### src/rtl/ram_2r2w_arbiter.sv
// Round-robin arbiter sharing a 2-read/2-write RAM between NUM_REQ requesters.
// Optional same-cycle write-to-read bypass is compiled in with RAM_ARB_BYPASS_EN.
module ram_2r2w_arbiter #(
  parameter int NUM_REQ        = 4,
  parameter int DATA_SIZE      = 16,
  parameter int RAM_DEPTH_LOG2 = 5
) (
  input  logic                              clock,
  input  logic                              reset_n,
  input  logic [NUM_REQ-1:0]                req_valid,
  input  logic [NUM_REQ-1:0]                req_we,
  input  logic [NUM_REQ*RAM_DEPTH_LOG2-1:0] req_addr,
  input  logic [NUM_REQ*DATA_SIZE-1:0]      req_wdata,
  output logic [NUM_REQ-1:0]                req_grant,
  output logic [NUM_REQ-1:0]                rsp_valid,
  output logic [DATA_SIZE-1:0]              rsp_rdata,
  output logic [DATA_SIZE-1:0]              rsp_rdata2,
  output logic                              ram_rden1,
  output logic                              ram_rden2,
  output logic                              ram_wren1,
  output logic                              ram_wren2,
  output logic [RAM_DEPTH_LOG2-1:0]         ram_addr1rd,
  output logic [RAM_DEPTH_LOG2-1:0]         ram_addr2rd,
  output logic [RAM_DEPTH_LOG2-1:0]         ram_addr1wr,
  output logic [RAM_DEPTH_LOG2-1:0]         ram_addr2wr,
  output logic [DATA_SIZE-1:0]              ram_din1,
  output logic [DATA_SIZE-1:0]              ram_din2,
  input  logic [DATA_SIZE-1:0]              ram_dout1,
  input  logic [DATA_SIZE-1:0]              ram_dout2
);

  localparam int AW    = RAM_DEPTH_LOG2;
  localparam int DW    = DATA_SIZE;
  localparam int IDX_W = (NUM_REQ > 2) ? $clog2(NUM_REQ) : 1;
  localparam logic [IDX_W:0] NREQ_W = (IDX_W+1)'(NUM_REQ);

  logic [IDX_W-1:0] rr_ptr_q, rr_ptr_d;
  logic [AW-1:0]    addr_a   [NUM_REQ];
  logic [DW-1:0]    wdata_a  [NUM_REQ];
  logic [IDX_W-1:0] scan_idx [NUM_REQ];

  // scan_idx[j] is the requester examined at scan position j this cycle
  genvar gi;
  generate
    for (gi = 0; gi < NUM_REQ; gi++) begin : g_unpack
      logic [IDX_W:0] scan_sum;
      assign addr_a[gi]   = req_addr[gi*AW +: AW];
      assign wdata_a[gi]  = req_wdata[gi*DW +: DW];
      assign scan_sum     = {1'b0, rr_ptr_q} + (IDX_W+1)'(gi);
      assign scan_idx[gi] = (scan_sum >= NREQ_W) ? IDX_W'(scan_sum - NREQ_W)
                                                 : scan_sum[IDX_W-1:0];
    end
  endgenerate

  logic             rd1_hit, rd2_hit, wr1_hit, wr2_hit;
  logic [IDX_W-1:0] rd1_idx, rd2_idx, wr1_idx, wr2_idx;
  logic [IDX_W-1:0] last_pos;
  logic [IDX_W-1:0] cur;

  always_comb begin
    rd1_hit  = 1'b0;
    rd2_hit  = 1'b0;
    wr1_hit  = 1'b0;
    wr2_hit  = 1'b0;
    rd1_idx  = '0;
    rd2_idx  = '0;
    wr1_idx  = '0;
    wr2_idx  = '0;
    last_pos = '0;
    cur      = '0;
    for (int j = 0; j < NUM_REQ; j++) begin
      cur = scan_idx[j];
      if (req_valid[cur] && !req_we[cur]) begin
        if (!rd1_hit) begin
          rd1_hit  = 1'b1;
          rd1_idx  = cur;
          last_pos = IDX_W'(j);
        end else if (!rd2_hit) begin
          rd2_hit  = 1'b1;
          rd2_idx  = cur;
          last_pos = IDX_W'(j);
        end
      end
      // a later writer aimed at port 1's address is skipped, not merged
      if (req_valid[cur] && req_we[cur]) begin
        if (!wr1_hit) begin
          wr1_hit  = 1'b1;
          wr1_idx  = cur;
          last_pos = IDX_W'(j);
        end else if (!wr2_hit && (addr_a[cur] != addr_a[wr1_idx])) begin
          wr2_hit  = 1'b1;
          wr2_idx  = cur;
          last_pos = IDX_W'(j);
        end
      end
    end
  end

  logic rd1_go, rd2_go, wr1_go, wr2_go;
  assign rd1_go = reset_n & rd1_hit;
  assign rd2_go = reset_n & rd2_hit;
  assign wr1_go = reset_n & wr1_hit;
  assign wr2_go = reset_n & wr2_hit;

  generate
    for (gi = 0; gi < NUM_REQ; gi++) begin : g_grant
      assign req_grant[gi] = (rd1_go && (rd1_idx == IDX_W'(gi))) |
                             (rd2_go && (rd2_idx == IDX_W'(gi))) |
                             (wr1_go && (wr1_idx == IDX_W'(gi))) |
                             (wr2_go && (wr2_idx == IDX_W'(gi)));
    end
  endgenerate

  assign ram_rden1   = rd1_go;
  assign ram_rden2   = rd2_go;
  assign ram_wren1   = wr1_go;
  assign ram_wren2   = wr2_go;
  assign ram_addr1rd = rd1_go ? addr_a[rd1_idx]  : '0;
  assign ram_addr2rd = rd2_go ? addr_a[rd2_idx]  : '0;
  assign ram_addr1wr = wr1_go ? addr_a[wr1_idx]  : '0;
  assign ram_addr2wr = wr2_go ? addr_a[wr2_idx]  : '0;
  assign ram_din1    = wr1_go ? wdata_a[wr1_idx] : '0;
  assign ram_din2    = wr2_go ? wdata_a[wr2_idx] : '0;

  // sum stays below 2*NUM_REQ, so a single conditional subtract is the modulo
  logic [IDX_W:0] ptr_sum;
  assign ptr_sum = {1'b0, rr_ptr_q} + {1'b0, last_pos} + (IDX_W+1)'(1);

  always_comb begin
    rr_ptr_d = rr_ptr_q;
    if (rd1_go || wr1_go) begin
      rr_ptr_d = (ptr_sum >= NREQ_W) ? IDX_W'(ptr_sum - NREQ_W) : ptr_sum[IDX_W-1:0];
    end
  end

  logic             lane1_vld_q, lane1_vld_d, lane2_vld_q, lane2_vld_d;
  logic [IDX_W-1:0] lane1_own_q, lane1_own_d, lane2_own_q, lane2_own_d;

  always_comb begin
    lane1_vld_d = rd1_go;
    lane2_vld_d = rd2_go;
    lane1_own_d = rd1_idx;
    lane2_own_d = rd2_idx;
  end

  always_ff @(posedge clock) begin
    if (!reset_n) begin
      rr_ptr_q    <= '0;
      lane1_vld_q <= 1'b0;
      lane2_vld_q <= 1'b0;
      lane1_own_q <= '0;
      lane2_own_q <= '0;
    end else begin
      rr_ptr_q    <= rr_ptr_d;
      lane1_vld_q <= lane1_vld_d;
      lane2_vld_q <= lane2_vld_d;
      lane1_own_q <= lane1_own_d;
      lane2_own_q <= lane2_own_d;
    end
  end

  generate
    for (gi = 0; gi < NUM_REQ; gi++) begin : g_rsp
      assign rsp_valid[gi] = (lane1_vld_q && (lane1_own_q == IDX_W'(gi))) |
                             (lane2_vld_q && (lane2_own_q == IDX_W'(gi)));
    end
  endgenerate

`ifdef RAM_ARB_BYPASS_EN
  logic          byp1_q, byp1_d, byp2_q, byp2_d;
  logic [DW-1:0] byp1_data_q, byp1_data_d, byp2_data_q, byp2_data_d;

  // port 1 write takes precedence when both ports hit the read address
  always_comb begin
    byp1_d      = 1'b0;
    byp2_d      = 1'b0;
    byp1_data_d = '0;
    byp2_data_d = '0;
    if (rd1_go) begin
      if (wr1_go && (addr_a[wr1_idx] == addr_a[rd1_idx])) begin
        byp1_d      = 1'b1;
        byp1_data_d = wdata_a[wr1_idx];
      end else if (wr2_go && (addr_a[wr2_idx] == addr_a[rd1_idx])) begin
        byp1_d      = 1'b1;
        byp1_data_d = wdata_a[wr2_idx];
      end
    end
    if (rd2_go) begin
      if (wr1_go && (addr_a[wr1_idx] == addr_a[rd2_idx])) begin
        byp2_d      = 1'b1;
        byp2_data_d = wdata_a[wr1_idx];
      end else if (wr2_go && (addr_a[wr2_idx] == addr_a[rd2_idx])) begin
        byp2_d      = 1'b1;
        byp2_data_d = wdata_a[wr2_idx];
      end
    end
  end

  always_ff @(posedge clock) begin
    if (!reset_n) begin
      byp1_q      <= 1'b0;
      byp2_q      <= 1'b0;
      byp1_data_q <= '0;
      byp2_data_q <= '0;
    end else begin
      byp1_q      <= byp1_d;
      byp2_q      <= byp2_d;
      byp1_data_q <= byp1_data_d;
      byp2_data_q <= byp2_data_d;
    end
  end

  assign rsp_rdata  = !lane1_vld_q ? '0 : (byp1_q ? byp1_data_q : ram_dout1);
  assign rsp_rdata2 = !lane2_vld_q ? '0 : (byp2_q ? byp2_data_q : ram_dout2);
`else
  assign rsp_rdata  = lane1_vld_q ? ram_dout1 : '0;
  assign rsp_rdata2 = lane2_vld_q ? ram_dout2 : '0;
`endif

endmodule

### config.mk
export PLATFORM = asap7
export DESIGN_NAME = ram_2r2w_arbiter
export DESIGN_NICKNAME = d
export VERILOG_FILES = /design/src/rtl/ram_2r2w_arbiter.sv
export SDC_FILE = /design/constraint.sdc
export NUM_CORES = 1
export LEC_CHECK = 0
export ABC_AREA = 1
export CAP_MARGIN = 20
export CORE_ASPECT_RATIO = 0.6
export CORE_MARGIN = 2
export CORE_UTILIZATION = 35
export CORNER = WC
export DETAILED_ROUTE_END_ITERATION = 6
export DONT_BUFFER_PORTS = 1
export GPL_TIMING_DRIVEN = 0
export HOLD_SLACK_MARGIN = 5.0
export SYNTH_ARGS = -nofsm -noshare
export SYNTH_HDL_FRONTEND = slang
export SYNTH_SLANG_ARGS = --single-unit
### constraint.sdc
# times in ps, capacitances in fF
create_clock -name clock -period 870 [get_ports clock]
set_input_delay 43.5 -clock clock [delete_from_list [all_inputs] [get_ports clock]]
set_output_delay 43.5 -clock clock [all_outputs]
set_load 10 [all_outputs]
Word level (Yosys, flattened, before mapping)
Index checks and enable logic that the tools add are counted.
{ "word_totals": {"reg_bits": 8, "inputBits": 126, "output_inout_bits": 96, "word_cells": 267} }
{ "classes": {"n_addsub": 10, "n_lt_le_gt_ge": 19, "n_eq_ne": 21, "n_mux": 135, "n_bitwise": 30, "reduce_logical": 47} }
{ "op_table": {"columns": ["cell", "count"], "rows": [
  ["2-to-1 mux 16 bit", 8],
  ["2-to-1 mux 5 bit", 24],
  ["2-to-1 mux 2 bit", 51],
  ["binary-select mux 5 bit (select 2 bit)", 10],
  ["binary-select mux 16 bit (select 2 bit)", 2],
  [">= comparator 3 bit, second input constant", 14],
  ["logical AND 1 bit", 34],
  ["2-to-1 mux 1 bit", 32],
  ["inverter 2 -> 3 bit", 10],
  ["equality test 2 bit, second input constant", 12],
  ["binary-select mux 1 bit (select 2 bit)", 8],
  ["bitwise OR 1 bit", 16],
  ["!= test 5 bit", 3],
  ["equality test 2 x 1 -> 1 bit, second input constant", 6],
  ["zero test 2 bit", 6],
  ["< comparator 2 x 3 -> 1 bit, second input constant", 4],
  ["subtractor 2 x 1 -> 2 bit, second input constant", 5],
  ["adder 2 x 2 -> 3 bit, second input constant", 2],
  ["zero test 1 bit", 6],
  ["bitwise AND 1 bit", 4],
  ["adder 2 x 1 -> 3 bit, second input constant", 1],
  ["adder 2 x 2 -> 3 bit", 1],
  ["adder 3 x 1 -> 3 bit, second input constant", 1],
  [">= comparator 2 x 3 -> 1 bit, second input constant", 1],
  ["logical OR 1 bit", 1]
]} }

Longest topological paths before layout
Gate-level depths: netlist (run 1).
{ "depth": {"depth_word": 30, "mapped_depth": 26, "depth_no_buf": 23} }

Worst setup path before layout (run 1)
Ideal clock, no wire load.
{ "synth_timing": {"path_type": "register to output", "start": "register rr_ptr_q[0]", "end": "output port req_grant[0]", "t_arrival_ps": 903.2, "required_ps": 826.5, "path_slack_ps": -76.7, "path_stages_with_launch": 23, "path_buffers": 2, "path_cell_list": "DFFHQNx1 BUFx6f XOR2x2 OAI21x1 NAND2x2 NOR2x2 NAND2x2 OAI21x1 BUFx6f NOR2x2 NOR2x2 NAND2x2 INVx1 OAI21x1 NAND2x1 NAND3x2 NOR2x2 INVx2 NAND2x2 NOR2x2 OAI21x1 INVx1 AO21x1"} }
{ "synth_via": {"elab_chain_len": 27, "word_cells_on_any_way": 143, "classes_between": "add/sub (7); order compare (4); eq/ne (3); mux (92); bitwise (13); reduce/logical (24)"} }
{ "synth_rtl": {"columns": ["item", "line", "text"], "rows": [
  ["start, declared", "37", "logic [IDX_W-1:0] rr_ptr_q, rr_ptr_d;"],
  ["start signal, assigned", "154", "rr_ptr_q <= rr_ptr_d;"],
  [">= comparator 2 x 3 -> 1 bit or subtractor 2 x 1 -> 2 bit (tied branches)", "50", "assign scan_idx[gi] = (scan_sum >= NREQ_W) ? IDX_W'(scan_sum - NREQ_W)"],
  ["2-to-1 mux 2 bit", "50", null],
  ["binary-select mux 1 bit (select 2 bit)", "85", "if (req_valid[cur] && req_we[cur]) begin"],
  ["2-to-1 mux 1 bit (not written as such)", "85", null],
  ["logical AND 1 bit", "85", null],
  ["2-to-1 mux 2 bit", "85", null],
  ["inverter 2 -> 3 bit (not written as such)", "90", "end else if (!wr2_hit && (addr_a[cur] != addr_a[wr1_idx])) begin"],
  ["binary-select mux 5 bit (select 2 bit)", "90", null],
  ["[12 not listed]", null, null],
  ["logical AND 1 bit", "90", null],
  ["2-to-1 mux 1 bit", "90", null],
  ["2-to-1 mux 1 bit", "86", "if (!wr1_hit) begin"],
  ["2-to-1 mux 1 bit *", "85", null],
  ["bitwise AND 1 bit *", "103", "assign wr2_go = reset_n & wr2_hit;"],
  ["via ram_wren2", "21", "output logic ram_wren2,"],
  ["logical AND 1 bit *", "110", "(wr2_go && (wr2_idx == IDX_W'(gi)));"],
  ["bitwise OR 1 bit *", "109", "(wr1_go && (wr1_idx == IDX_W'(gi))) |"],
  ["end, declared", "14", "output logic [NUM_REQ-1:0] req_grant,"]
]} }
Mark *: on every way through the listed nets, which the timed path passes. The rest lies on a longest branch. The select of a mux whose other input is x is not followed.

Worst setup path after layout (run 1)
{ "layout_timing": {"start": "register rr_ptr_q[0]", "end": "output port ram_addr2wr[2]"} }
{ "layout_via": {"elab_chain_len": 29, "word_cells_on_any_way": 98, "classes_between": "add/sub (7); order compare (4); eq/ne (3); mux (68); bitwise (8); reduce/logical (8)"} }
{ "layout_rtl": {"columns": ["item", "line", "text"], "rows": [
  [">= comparator 2 x 3 -> 1 bit or subtractor 2 x 1 -> 2 bit (tied branches)", "50", null],
  ["2-to-1 mux 2 bit", "50", null],
  ["binary-select mux 1 bit (select 2 bit)", "85", null],
  ["2-to-1 mux 1 bit (not written as such)", "85", null],
  ["logical AND 1 bit", "85", null],
  ["2-to-1 mux 2 bit", "85", null],
  ["inverter 2 -> 3 bit (not written as such)", "90", null],
  ["binary-select mux 5 bit (select 2 bit)", "90", null],
  ["[12 not listed]", null, null],
  ["logical AND 1 bit", "90", null],
  ["2-to-1 mux 2 bit", "90", null],
  ["2-to-1 mux 2 bit", "86", null],
  ["2-to-1 mux 2 bit", "85", null],
  ["inverter 2 -> 3 bit (not written as such)", "121", "assign ram_addr2wr = wr2_go ? addr_a[wr2_idx] : '0;"],
  ["binary-select mux 5 bit (select 2 bit)", "121", null],
  ["2-to-1 mux 5 bit (not written as such) (2 in series)", "121", null],
  ["2-to-1 mux 5 bit *", "121", null],
  ["end, declared", "25", "output logic [RAM_DEPTH_LOG2-1:0] ram_addr2wr,"]
]} }
Every way passes the cells marked *; elsewhere a longest branch is shown, timed or not. The select of a mux whose other input is x is not followed.

==> results.txt, run 1 <==
In this run the critical register-to-register path is captured at rr_ptr_q[0]$_SDFFE_PN0P_. The detailed router finished its first iteration with roughly 130 violations. TritonCTS built the clock tree. The number of sinks on the clock net is 8. The maximum frequency from static timing analysis is roughly 1000 MHz. The region available for standard cell placement spans ~280 um2.

The number of synthesis warnings came out at 1. For this run, the slowest stage of the critical path takes 98 ps. The remaining max-slew budget at the tightest pin came out at between 40 and 50%. The signal on the critical path passes through BUFx6f -> BUFx12f -> AND2x4 -> OAI21x1 -> NAND2x2 -> NAND2x2 -> OAI21x1 -> NOR3x1 -> NOR2x2 -> NOR2x1 -> NAND2x1 -> NAND2x1 -> XOR2x2 -> NAND3x2 -> NOR2x2 -> INVx2 -> NAND2x2 -> NOR2x2 -> BUFx2 -> OAI21x1 -> BUFx3 -> AOI21x1. Synthesis instantiated 38 different standard cells from the library.

The worst hold path was traced through 2 stages. The number of global-route vias before repair came out at around 8,400. The destination of the worst hold path is lane2_own_q[0]$_SDFF_PN0_. Power spread over the standard cell area amounts to about 10,000 mW/mm2. The routed via count is roughly 9,800. The cell count of the worst reg-to-reg path is 22. The post-route fraction of the period consumed by the critical path came out at 118%. The global placer's final weighted congestion came out at about 0.62. The half-perimeter wire length after detailed placement came out at about 3000 um. After detailed routing, the average wire length per cell comes to about 3.1 um. The final global-route overflow total is 0. The height of the die came out at between 15 and 20 um. The max-slew violation count came out at 0. The number of nets in the final layout is 1,248.

In this run the most critical hold path is launched from reset_n. The global-route usage over all layers came out at under 10%. By startpoint and endpoint, the worst setup path is classified as reg -> out. The number of CTS-inserted buffers is 3. The startpoint identified for the worst register-to-register timing path is rr_ptr_q[0]$_SDFFE_PN0P_. The count of nets left with antenna violations once routing finished came out at 0. The clock latency on the worst-skew pair came out at between 50 and 60 ps. The deepest clock path buffer count is 2. In the final timing run, aggregate negative setup slack is -3784 ps. In this run the worst path has a maximum fanout of 10. The worst ir drop on vdd came out at around 0.0051 V. For the worst setup path, the data arrival time is 985 ps. The leakage power is ~1500 nW. The share of layout cells above drive strength 1 came out at 33.4%.

The tree is rooted in a BUFx8_ASAP7_75t_R. The post-synthesis to final-layout area growth is 17.8%. The initial standard-cell utilization of the core came out at between 30% and 40%. The synthesized cell area came out at around 100 um2. After synthesis, the mean cell area works out to approximately 0.1 um2. STA classifies the critical path endpoint as a primary output.

The horizontal die dimension is 25.8 um. The minimum clock period came out at 1029 ps. In the routed design, unresolved DRC markers number 0.

Entering global routing, the biggest net connects 11 pins. The max-cap check violation count is 0. The quantity of I/O buffers inserted on ports came out at 0. The clock tree skew after final layout is just over 0.9 ps. The number of nets handed over by synthesis was around 1,100.

The total power came out at 1.23 mW. The final-report setup violation count came out at 28. The die covers between 400 and 500 um2. The ratio of routed vias to standard cells came out at between 8 and 9. The gate count after technology mapping is 1,010. The share of synthesized area occupied by flip-flops and latches is about 2.3%. The count of inserted antenna diode cells came out at 0. The post-synthesis sequential element count is 8. The initialized floorplan defines between 40 and 50 standard-cell rows. The required time at the endpoint of the critical path is a little over 800 ps. The transition time at the pin with the least slew margin is around 180 ps. The number of I/O pins came out at approximately 220. The clock-pin slew reported for the worst setup and hold paths after clock tree synthesis is between 10 and 15 ps. The first global-routing pass estimated between 5000 and 6000 um of wire. The worst-path cell with the longest stage delay is AOI21x1_ASAP7_75t_R. The wire length reported by the detailed router is ~3700 um. Setup slack on the critical path of the routed design comes to -159 ps. Setup repair after global routing could not meet its margin everywhere.

The flow ran to the end, but the final reports show violations. The final count of hold timing violations is 0. The type of the tightest min-delay check is in -> reg.

The CTS H-tree depth is 1. The worst setup path is launched from a flip-flop. The setup slack of the worst register-to-register path came out at -10 ps.

The checks that failed: negative setup slack. For this run, the detailed router's first-pass iteration total came to 4.
-- report_power, final --
group	internal [mW]	switching, mW	total (mW)	leakage (nW)
Combinational	0.444	0.757	1.20	1450
Sequential	0.0150	0.00177	0.0168	22.4
Clock	0.00910	0.00281	0.0119	9.90
Total	0.468	0.761	1.23	1480
-- what timing repair did --
item | in CTS | in global routing
endpoints found under the setup margin | 47 | 58
hold buffers | 1 | 0
endpoints found under the hold margin | 3 | 0
pin swaps | 52 | 65
gates cloned | 10 | 0
setup buffers | 61 | 35
resized for setup | 76 | 64
-- cell usage in the layout (no fill, tap or decap), drive strengths merged, types with 11 or more instances in the layout --
cell type and n:
AND2 72, NOR3 11, OAI21 108, NAND3 12, AOI21 153, AO22 62
OA21 41, NAND2 115, AO21 45, INV 157, NOR2 116, BUF 172
-- sequential cells by signal, summed over array words and instances, names as in the netlist --
| name | flops |
|---|---|
| lane2_vld_q | 1 |
| lane2_own_q | 2 |
| lane1_vld_q | 1 |
| lane1_own_q | 2 |
| rr_ptr_q | 2 |
-- critical path: cells and delay by family, from the launching register on --
family	cells	cell delay, ps
buffers and inverters	5	185
AOI/OAI and AO/OA	4	218
DFF	1	78
and+or+nand+nor	12	375
xor gates and xnor gates	1	51
-- layer usage --
layer | vias up | track usage [%] | routed length [um]
M7 | - | 0 | 0
M1 | 3578 | - | -
M3 | 921 | 17.0 | 1510
M4 | 149 | 4.47 | 624
M6 | 0 | 0 | 0
M5 | 2 | 2.72 | 200
M2 | 5157 | 22.6 | 1360
-- worst max path at each step --
stage	start	endpoint	slack [ps]	cells after the start
floorplan	rr_ptr_q[1]$_SDFFE_PN0P_	ram_addr2wr[0]	-55	22
global placement	rr_ptr_q[0]$_SDFFE_PN0P_	ram_addr2wr[2]	-182	24
detailed placement	rr_ptr_q[0]$_SDFFE_PN0P_	ram_addr2wr[2]	-186	24
CTS	rr_ptr_q[0]$_SDFFE_PN0P_	ram_addr2wr[2]	-156	24
global route	rr_ptr_q[0]$_SDFFE_PN0P_	ram_addr2wr[2]	-194	24
finish	rr_ptr_q[0]$_SDFFE_PN0P_	ram_addr2wr[2]	-159	22
-- Yosys cell counts (all sizes together) --
master	instances	area share, %
AND2	72	6.4
AND3	9	0.79
AO21	45	3.9
AO22	62	8.2
AO221	4	0.58
AO31	1	0.23
AO32	4	0.47
AOI21	153	18
AOI211	3	0.53
AOI22	1	0.15
AOI221	1	0.20
BUF	65	6.1
DFFHQN	8	2.3
INV	157	7.0
NAND2	113	11
NAND3	12	2.1
NOR2	115	11
NOR3	11	2.0
OA21	41	4.2
OA22	1	0.15
OAI21	108	13
OR2	8	0.70
OR3	7	0.61
XNOR2	3	0.48
XOR2	6	0.97
-- area by class of cell --
class / count / area [um2]
Timing Repair Buffer: 104 / 9.90
Tap cell: 94 / 2.74
Multi-Input combinational cell: 783 / 86.4
Sequential cell: 8 / 2.33
Clock buffer: 3 / 0.525
Inverter: 157 / 7.30
Buffer: 65 / 8.18
Fill cell: 1394 / 158
-- stage by stage --
| step | hold WS (ps) | cell area (um2) | utilization (%) | std cells | worst slack, ps |
|---|---|---|---|---|---|
| 2_1_floorplan | 47.4 | 100 | - | 1010 | -55.5 |
| 3_3_place_gp | 49.6 | 103 | 37.3 | 1104 | -182 |
| 3_5_place_dp | 50.7 | 103 | 37.3 | 1104 | -186 |
| 4_1_cts | 20.3 | 112 | 40.8 | 1179 | -156 |
| 5_1_grt | 22.9 | 117 | 42.6 | 1214 | -194 |
| 6_report | 20.6 | 117 | 42.6 | 1214 | -159 |
-- cell families after synthesis --
kind of cell           share of synthesized area, %
AO/OA/AOI/OAI                                  49.2
AND/OR/NAND/NOR                                34.0
buffers and inverters                          13.1
XOR/XNOR                                       1.45
flip-flops                                     2.34
No activity file was read; power rests on OpenSTA's default activity.
==> inputs of run 2 (changes only) <==
Settings changed: CELL_PAD_IN_SITES_DETAIL_PLACEMENT set to 0, CELL_PAD_IN_SITES_GLOBAL_PLACEMENT set to 1, PLACE_DENSITY_LB_ADDON set to 0.1, SKIP_LAST_GASP set to 1.
==> run 2 against run 1 <==
The flow still finishes with violations (negative setup slack). Non-clock buffer count decreased by 1. Worst hold slack got worse by 1.7 ps. Clock skew grew 0.18 ps. Die area stayed put. Count of clock-buffer cells in the layout is the same. Sequential cell count unchanged. Register-to-register slack improved by 46 ps. Maximum frequency rose by 1.6%. Sequential share of layout area hardly changed. Critical path type unchanged. Critical endpoint is now ram_din2[13].
==> results.txt, run 2 (same netlist as run 1, synthesis figures left out) <==
The number of CTS-inserted buffers came out at 3 (unchanged). The number of I/O pins came out at 222 (unchanged). The critical path data arrival time was 969 ps (-16 ps). The post-route fraction of the period consumed by the critical path is 116% (-1.8 points). Leaving out fill and tap cells, the most frequent cell in the layout is AOI21x1_ASAP7_75t_R. The maximum frequency from static timing analysis is 988 MHz (+1.6%). The amount of wire on M3 after detailed routing is 1380 um (-8.6%). The worst ir drop on vdd was 0.00431 V (-16%). The height of the die is 17.1 um (unchanged).

The largest net degree at the start of global routing came out at 12 (+1). The worst setup path category is reg -> out. The transition time at the pin with the least slew margin was 175 ps (-3.84 ps).

The area of the placeable core came out at 275 um2 (unchanged). STA classifies the critical path endpoint as a primary output. The area enclosed by the die boundary came out at 440 um2 (unchanged). The remaining max-slew budget at the tightest pin is 45.3% (+1.2 points). The library cells used most frequently in the layout, excluding fill and tap cells, are AOI21x1_ASAP7_75t_R (153), INVx1_ASAP7_75t_R (144), OAI21x1_ASAP7_75t_R (108), NOR2x1_ASAP7_75t_R (96), NAND2x1_ASAP7_75t_R (93). The leakage power is 1510 nW (+2.0%).

The minimum clock period came out at 1013 ps (-16.0 ps). The cell total after placement is 1,104 (unchanged). The number of sinks on the clock net is 8 (unchanged). The clock tree skew after final layout is 1.10 ps (+0.178 ps). The largest registers in the layout are lane1_own_q: 2 flops, lane2_own_q: 2 flops, rr_ptr_q: 2 flops. The max-cap check violation count came to 0 (unchanged). The CTS H-tree depth is 1 (unchanged).

The tree is rooted in a BUFx8_ASAP7_75t_R. The wire length reported by the detailed router came out at 3890 um (+4.9%). The number of nets in the final layout is 1,247 (-0.080%). The quantity of I/O buffers inserted on ports came out at 0 (unchanged). The area of the multi-input gates was 86.5 um2 (+0.12%).

The routed wire length per instance came to 3.20 um (+5.0%). The deepest clock path buffer count is 2 (unchanged). The clock latency on the worst-skew pair is 58 ps (about the same). The minimum setup slack in the final design is -143 ps (+16.0 ps). The global placer's final weighted congestion was 0.606 (-2.5%). Setup repair after global routing could not meet its margin everywhere. The required time at the endpoint of the critical path is 827 ps (about the same). The pre-CTS setup slack is -195 ps (-8.94 ps).

The max-slew violation count is 0 (unchanged). The wire length of the first global-routing pass is 5370 um (+1.9%). The number of cells in the finished layout apart from fillers is 1,213 (-0.082%). The placed cell area came out at 103 um2 (unchanged). The routed length on M4 is 538 um (-14%). The wire length on M2 is 1620 um (+19%). The first-pass detailed-route iteration total is 4 (unchanged). The DRC violation count after routing came out at 0 (unchanged). The peak fanout along the critical path came out at 10 (unchanged). The power density over the cells was 10,500 mW/mm2 (+0.34%). The final-report setup violation count came out at 26 (-7.1%).

The clock-pin slew reported for the worst setup and hold paths after clock tree synthesis is 15 ps (about the same). The global-route usage over all layers is 9.92% (+0.32 points). The final global-route overflow total is 0 (unchanged). The share of layout cells above drive strength 1 came out at 33.1% (-0.33 points). The violation count after the first detailed-route iteration came out at 122 (-9.0%). The number of fill cells is 1,559 (+12%).

The cell row count is 47 (unchanged). The hold slack is 18.9 ps (-1.72 ps). The ratio of routed vias to standard cells came out at 7.96 (-1.5%). The checks that failed: negative setup slack. The count of inserted antenna diode cells is 0 (unchanged). The number of nets with antenna violations after detailed routing is 0 (unchanged). The run finished, with violations left.

STA classifies the critical path startpoint as a flip-flop. The initial standard-cell utilization of the core is 36.2% (unchanged). The worst hold path depth is 2 (unchanged). The min-delay analysis places its worst path in the category in -> reg. The setup TNS was -3363 ps (+421 ps).

The half-perimeter wire length after detailed placement came out at 3170 um (+7.2%). The final count of hold timing violations came to 0 (unchanged). The final instance area came out at 118 um2 (+0.84%). The routed via count came out at 9,653 (-1.6%). The post-synthesis to final-layout area growth came out at 18.8%. The number of global-route vias before repair is 8,338 (-0.97%). The cell count of the worst reg-to-reg path came out at 23 (+4.5%). TritonCTS built the clock tree. The register area is 2.33 um2 (unchanged). The horizontal die dimension is 25.8 um (unchanged).
[run 2: path summary, 6_finish.rpt]
| kind | start | to | slack, ps |
|---|---|---|---|
| setup reg to reg | rr_ptr_q[0]$_SDFFE_PN0P_ | rr_ptr_q[0]$_SDFFE_PN0P_ | 35 |
| setup / recovery | rr_ptr_q[0]$_SDFFE_PN0P_ | ram_din2[13] | -143 |
| hold / removal | reset_n | lane2_own_q[0]$_SDFF_PN0_ | 19 |
| hold reg to reg | rr_ptr_q[1]$_SDFFE_PN0P_ | rr_ptr_q[1]$_SDFFE_PN0P_ | 186 |
[run 2: layer usage]
| metal | GRT usage (%) | part of all wire, % |
|---|---|---|
| M2 | 25.2 | 42 |
| M3 | 15.1 | 36 |
| M4 | 4.66 | 14 |
| M5 | 3.85 | 8.8 |
| M6 | 0 | 0 |
| M7 | 0 | 0 |
[run 2: timing repair]
action                     CTS  global route
resized for setup          102            27
gates cloned                10             2
hold buffers                 1             0
hold endpoints to repair     3             0
setup buffers               71            23
setup endpoints to repair   52            58
pin swaps                   76            40
[run 2: worst max-delay path, stage by stage, from the launching register on]
cell and delay (ps):
DFFHQNx1_ASAP7_75t_R 79, BUFx6f_ASAP7_75t_R 40, XNOR2x2_ASAP7_75t_R 68, BUFx6f_ASAP7_75t_R 39, OAI21x1_ASAP7_75t_R 15, NAND2x1_ASAP7_75t_R 21, NAND2x2_ASAP7_75t_R 33, BUFx6f_ASAP7_75t_R 34
NOR3x2_ASAP7_75t_R 22, NOR2x1_ASAP7_75t_R 27, NAND2x2_ASAP7_75t_R 31, BUFx3_ASAP7_75t_R 40, NAND2x1_ASAP7_75t_R 17, NAND2x1_ASAP7_75t_R 26, NAND3x1_ASAP7_75t_R 25, NAND2x1_ASAP7_75t_R 27
NAND3x2_ASAP7_75t_R 37, NOR2x2_ASAP7_75t_R 26, INVx2_ASAP7_75t_R 20, NAND2x2_ASAP7_75t_R 19, NOR2x2_ASAP7_75t_R 20, AOI21x1_ASAP7_75t_R 20, BUFx6f_ASAP7_75t_R 42, INVx8_ASAP7_75t_R 24
BUFx12f_ASAP7_75t_R 33, OAI21x1_ASAP7_75t_R 23, AOI21x1_ASAP7_75t_R 83
[run 2: cell type report]
type	instances	area share, %
multi-input combinational	783	73.1
timing repair buffer	104	8.72
buffer	64	7.34
inverter	157	6.13
tap	94	2.31
sequential	8	1.97
clock buffer	3	0.443
[run 2: power by group]
part | switching [mW] | leakage [nW] | internal [mW]
Clock | 0.00303 | 9.90 | 0.00911
Combinational | 0.763 | 1480 | 0.452
Sequential | 0.00190 | 22.4 | 0.0150
Total | 0.768 | 1510 | 0.476
[run 2: metrics by stage]
stage	util [%]	power, mW
finish	43.0	1.25
detailed placement	37.3	1.05
global placement	37.3	1.05
floorplan	-	0.928
CTS	41.9	1.20
global route	43.0	1.29
==> inputs of run 3 (changes only) <==
Settings changed: TNS_END_PERCENT set to 20.
==> run 3 against run 2 <==
The run still ends with negative setup slack unresolved. Design area fell by 2.2%. Register-to-register slack got worse by 34 ps. Critical path depth is 1 higher. Largest power group unchanged. Highest routed layer unchanged.
==> results.txt, run 3 (same netlist as run 1, synthesis figures left out) <==
The initial standard-cell utilization of the core is 36.2% (unchanged). The worst hold path depth is 2 (unchanged). The pre-CTS setup slack is -191 ps (+4.41 ps). The clock-pin slew reported for the worst setup and hold paths after clock tree synthesis is 15 ps (about the same). The wire length reported by the detailed router was 3890 um (+0.23%). The minimum clock period is 1026 ps (+13.8 ps). The number of sinks on the clock net came out at 8 (unchanged). The clock tree skew after final layout is 0.816 ps (-0.283 ps). The number of nets in the final layout is 1,234 (-1.0%). The routed via count was 9,764 (+1.1%). The deepest clock path buffer count was 2 (unchanged). STA classifies the critical path endpoint as a primary output. The final instance area came out at 116 um2 (-2.2%).

The first-pass detailed-route iteration total is 3 (-1). The half-perimeter wire length after detailed placement is 3170 um (about the same). The final global-route overflow total came out at 0 (unchanged). The placed cell area came out at 103 um2 (about the same). The setup slack of the worst register-to-register path came out at 2 ps (-34 ps). The max-slew violation count came out at 0 (unchanged). The share of layout cells above drive strength 1 came out at 31.6% (-1.5 points). The wire length of the first global-routing pass is 5430 um (+1.0%).

The transition time at the pin with the least slew margin came out at 274 ps (+99.1 ps). The launching element of the worst setup path is rr_ptr_q[0]$_SDFFE_PN0P_. TritonCTS built the clock tree.

The setup TNS came out at -4108 ps (-745 ps). The total power is 1.21 mW (-2.9%). The required time at the endpoint of the critical path came to 827 ps (about the same). The horizontal die dimension came to 25.8 um (unchanged).

The max-cap check violation count came out at 0 (unchanged). The library cells used most frequently in the layout, excluding fill and tap cells, are AOI21x1_ASAP7_75t_R (153), INVx1_ASAP7_75t_R (148), OAI21x1_ASAP7_75t_R (108), NOR2x1_ASAP7_75t_R (99), NAND2x1_ASAP7_75t_R (91). The final core utilization came out at 42.0% (-0.96 points). The maximum frequency from static timing analysis is 974 MHz (-1.3%).

The minimum setup slack in the final design is -156 ps (-13.8 ps). The peak fanout along the critical path is 8 (-2). The power density over the cells is 10,400 mW/mm2 (-0.71%). The number of CTS-inserted buffers came out at 3 (unchanged). The largest net degree at the start of global routing came to 12 (unchanged). The remaining max-slew budget at the tightest pin came out at 14.4% (-31 points). The global placer's final weighted congestion came to 0.589 (-2.7%).

The most frequent standard cell in the layout excluding fill and tap cells is AOI21x1_ASAP7_75t_R. The CTS H-tree depth came to 1 (unchanged). The post-synthesis to final-layout area growth came out at 16.1%. The critical path data arrival time is 983 ps (+14 ps).

The final-report setup violation count is 36 (+38%). Setup repair after global routing could not meet its margin everywhere. The path class of the tightest hold or removal check is in -> reg. The post-route fraction of the period consumed by the critical path came out at 118% (+1.6 points). The number of global-route vias before repair came out at 8,443 (+1.3%). The area of the placeable core is 275 um2 (unchanged). The final count of hold timing violations was 0 (unchanged). The number of nets with antenna violations after detailed routing is 0 (unchanged). The count of inserted antenna diode cells came out at 0 (unchanged). The global-route usage over all layers is 9.95% (+0.034 points).

The routed wire length per instance came out at 3.25 um (+1.3%). The largest registers in the layout are lane1_own_q: 2 flops, lane2_own_q: 2 flops, rr_ptr_q: 2 flops. The number of I/O pins is 222 (unchanged). The critical hold path startpoint is reset_n. The number of cells in the finished layout apart from fillers came out at 1,200 (-1.1%).

The kind of start point of the critical path is a flip-flop. The run finished, with violations left. The cell total after placement is 1,104 (unchanged). The cell count of the worst reg-to-reg path is 25 (+8.7%). The height of the die came to 17.1 um (unchanged). The clock latency on the worst-skew pair came out at 58 ps (about the same). The DRC violation count after routing is 0 (unchanged). The ratio of routed vias to standard cells was 8.14 (+2.2%). The leakage power is 1460 nW (-3.5%). The checks that failed: negative setup slack. In this run the critical register-to-register path is launched from rr_ptr_q[0]$_SDFFE_PN0P_. By startpoint and endpoint, the worst setup path is classified as reg -> out. The cell row count was 47 (unchanged). The tree is rooted in a BUFx8_ASAP7_75t_R. The area enclosed by the die boundary came out at 440 um2 (unchanged). The worst ir drop on vdd is 0.00355 V (-18%). The violation count after the first detailed-route iteration came out at 177 (+45%). The quantity of I/O buffers inserted on ports came out at 0 (unchanged). The hold slack is 20.0 ps (+1.17 ps).
[run 3: worst paths after layout]
| path | endpoint |
|---|---|
| hold reg to reg | rr_ptr_q[1]$_SDFFE_PN0P_ |
| setup / recovery | ram_addr2wr[0] |
| hold / removal | lane2_own_q[0]$_SDFF_PN0_ |
| setup reg to reg | rr_ptr_q[1]$_SDFFE_PN0P_ |
[run 3: power breakdown]
part           leakage (nW)  switching, mW  internal (mW)  total [mW]
Clock                  9.90        0.00295        0.00911      0.0121
Sequential             22.4        0.00188         0.0150      0.0169
Combinational          1430          0.755          0.424        1.18
[run 3: final cells by class]
type,instances,area [um2]
inverters,157,7.16
clock buffers,3,0.525
multi-input cells,782,85.9
plain buffers,65,7.61
well taps,94,2.74
flip-flops and latches,8,2.33
repair buffers,91,9.48
fillers,1535,160
[run 3: worst max-delay path, stage by stage (launching register included)]
cell and delay (ps):
DFFHQNx1_ASAP7_75t_R 79, BUFx6f_ASAP7_75t_R 44, BUFx6f_ASAP7_75t_R 35, NAND2x1_ASAP7_75t_R 22, AOI21x1_ASAP7_75t_R 19, NOR2x1_ASAP7_75t_R 30, NOR2x2_ASAP7_75t_R 32, BUFx6f_ASAP7_75t_R 35
BUFx6f_ASAP7_75t_R 31, NOR3x2_ASAP7_75t_R 29, NOR2x2_ASAP7_75t_R 27, NAND2x2_ASAP7_75t_R 45, BUFx6f_ASAP7_75t_R 42, NAND2x1_ASAP7_75t_R 14, AOI21x1_ASAP7_75t_R 24, OAI21x1_ASAP7_75t_R 18
NAND2x1_ASAP7_75t_R 28, OAI21x1_ASAP7_75t_R 37, NOR2x2_ASAP7_75t_R 23, INVx2_ASAP7_75t_R 16, NAND2x2_ASAP7_75t_R 24, NOR2x2_ASAP7_75t_R 21, AOI21x1_ASAP7_75t_R 53, INVx3_ASAP7_75t_R 32
BUFx6f_ASAP7_75t_R 38, BUFx12f_ASAP7_75t_R 30, OAI21x1_ASAP7_75t_R 15, AOI21x1_ASAP7_75t_R 64
[run 3: metal layers]
layer / track usage [%] / wire length [um] / up-vias
M5: 3.41 / 334 / 0
M3: 16.1 / 1430 / 768
M6: 0 / 0 / 0
M7: 0 / 0 / -
M4: 3.31 / 454 / 205
M1: - / - / 3545
M2: 25.9 / 1670 / 5246
[run 3: repair_timing]
action,in CTS,in global routing
endpoints found under the setup margin,52,58
cloned,11,1
resized for setup,75,23
setup buffers,66,15
hold buffers,1,0
pin swaps,57,51
hold endpoints to repair,3,0
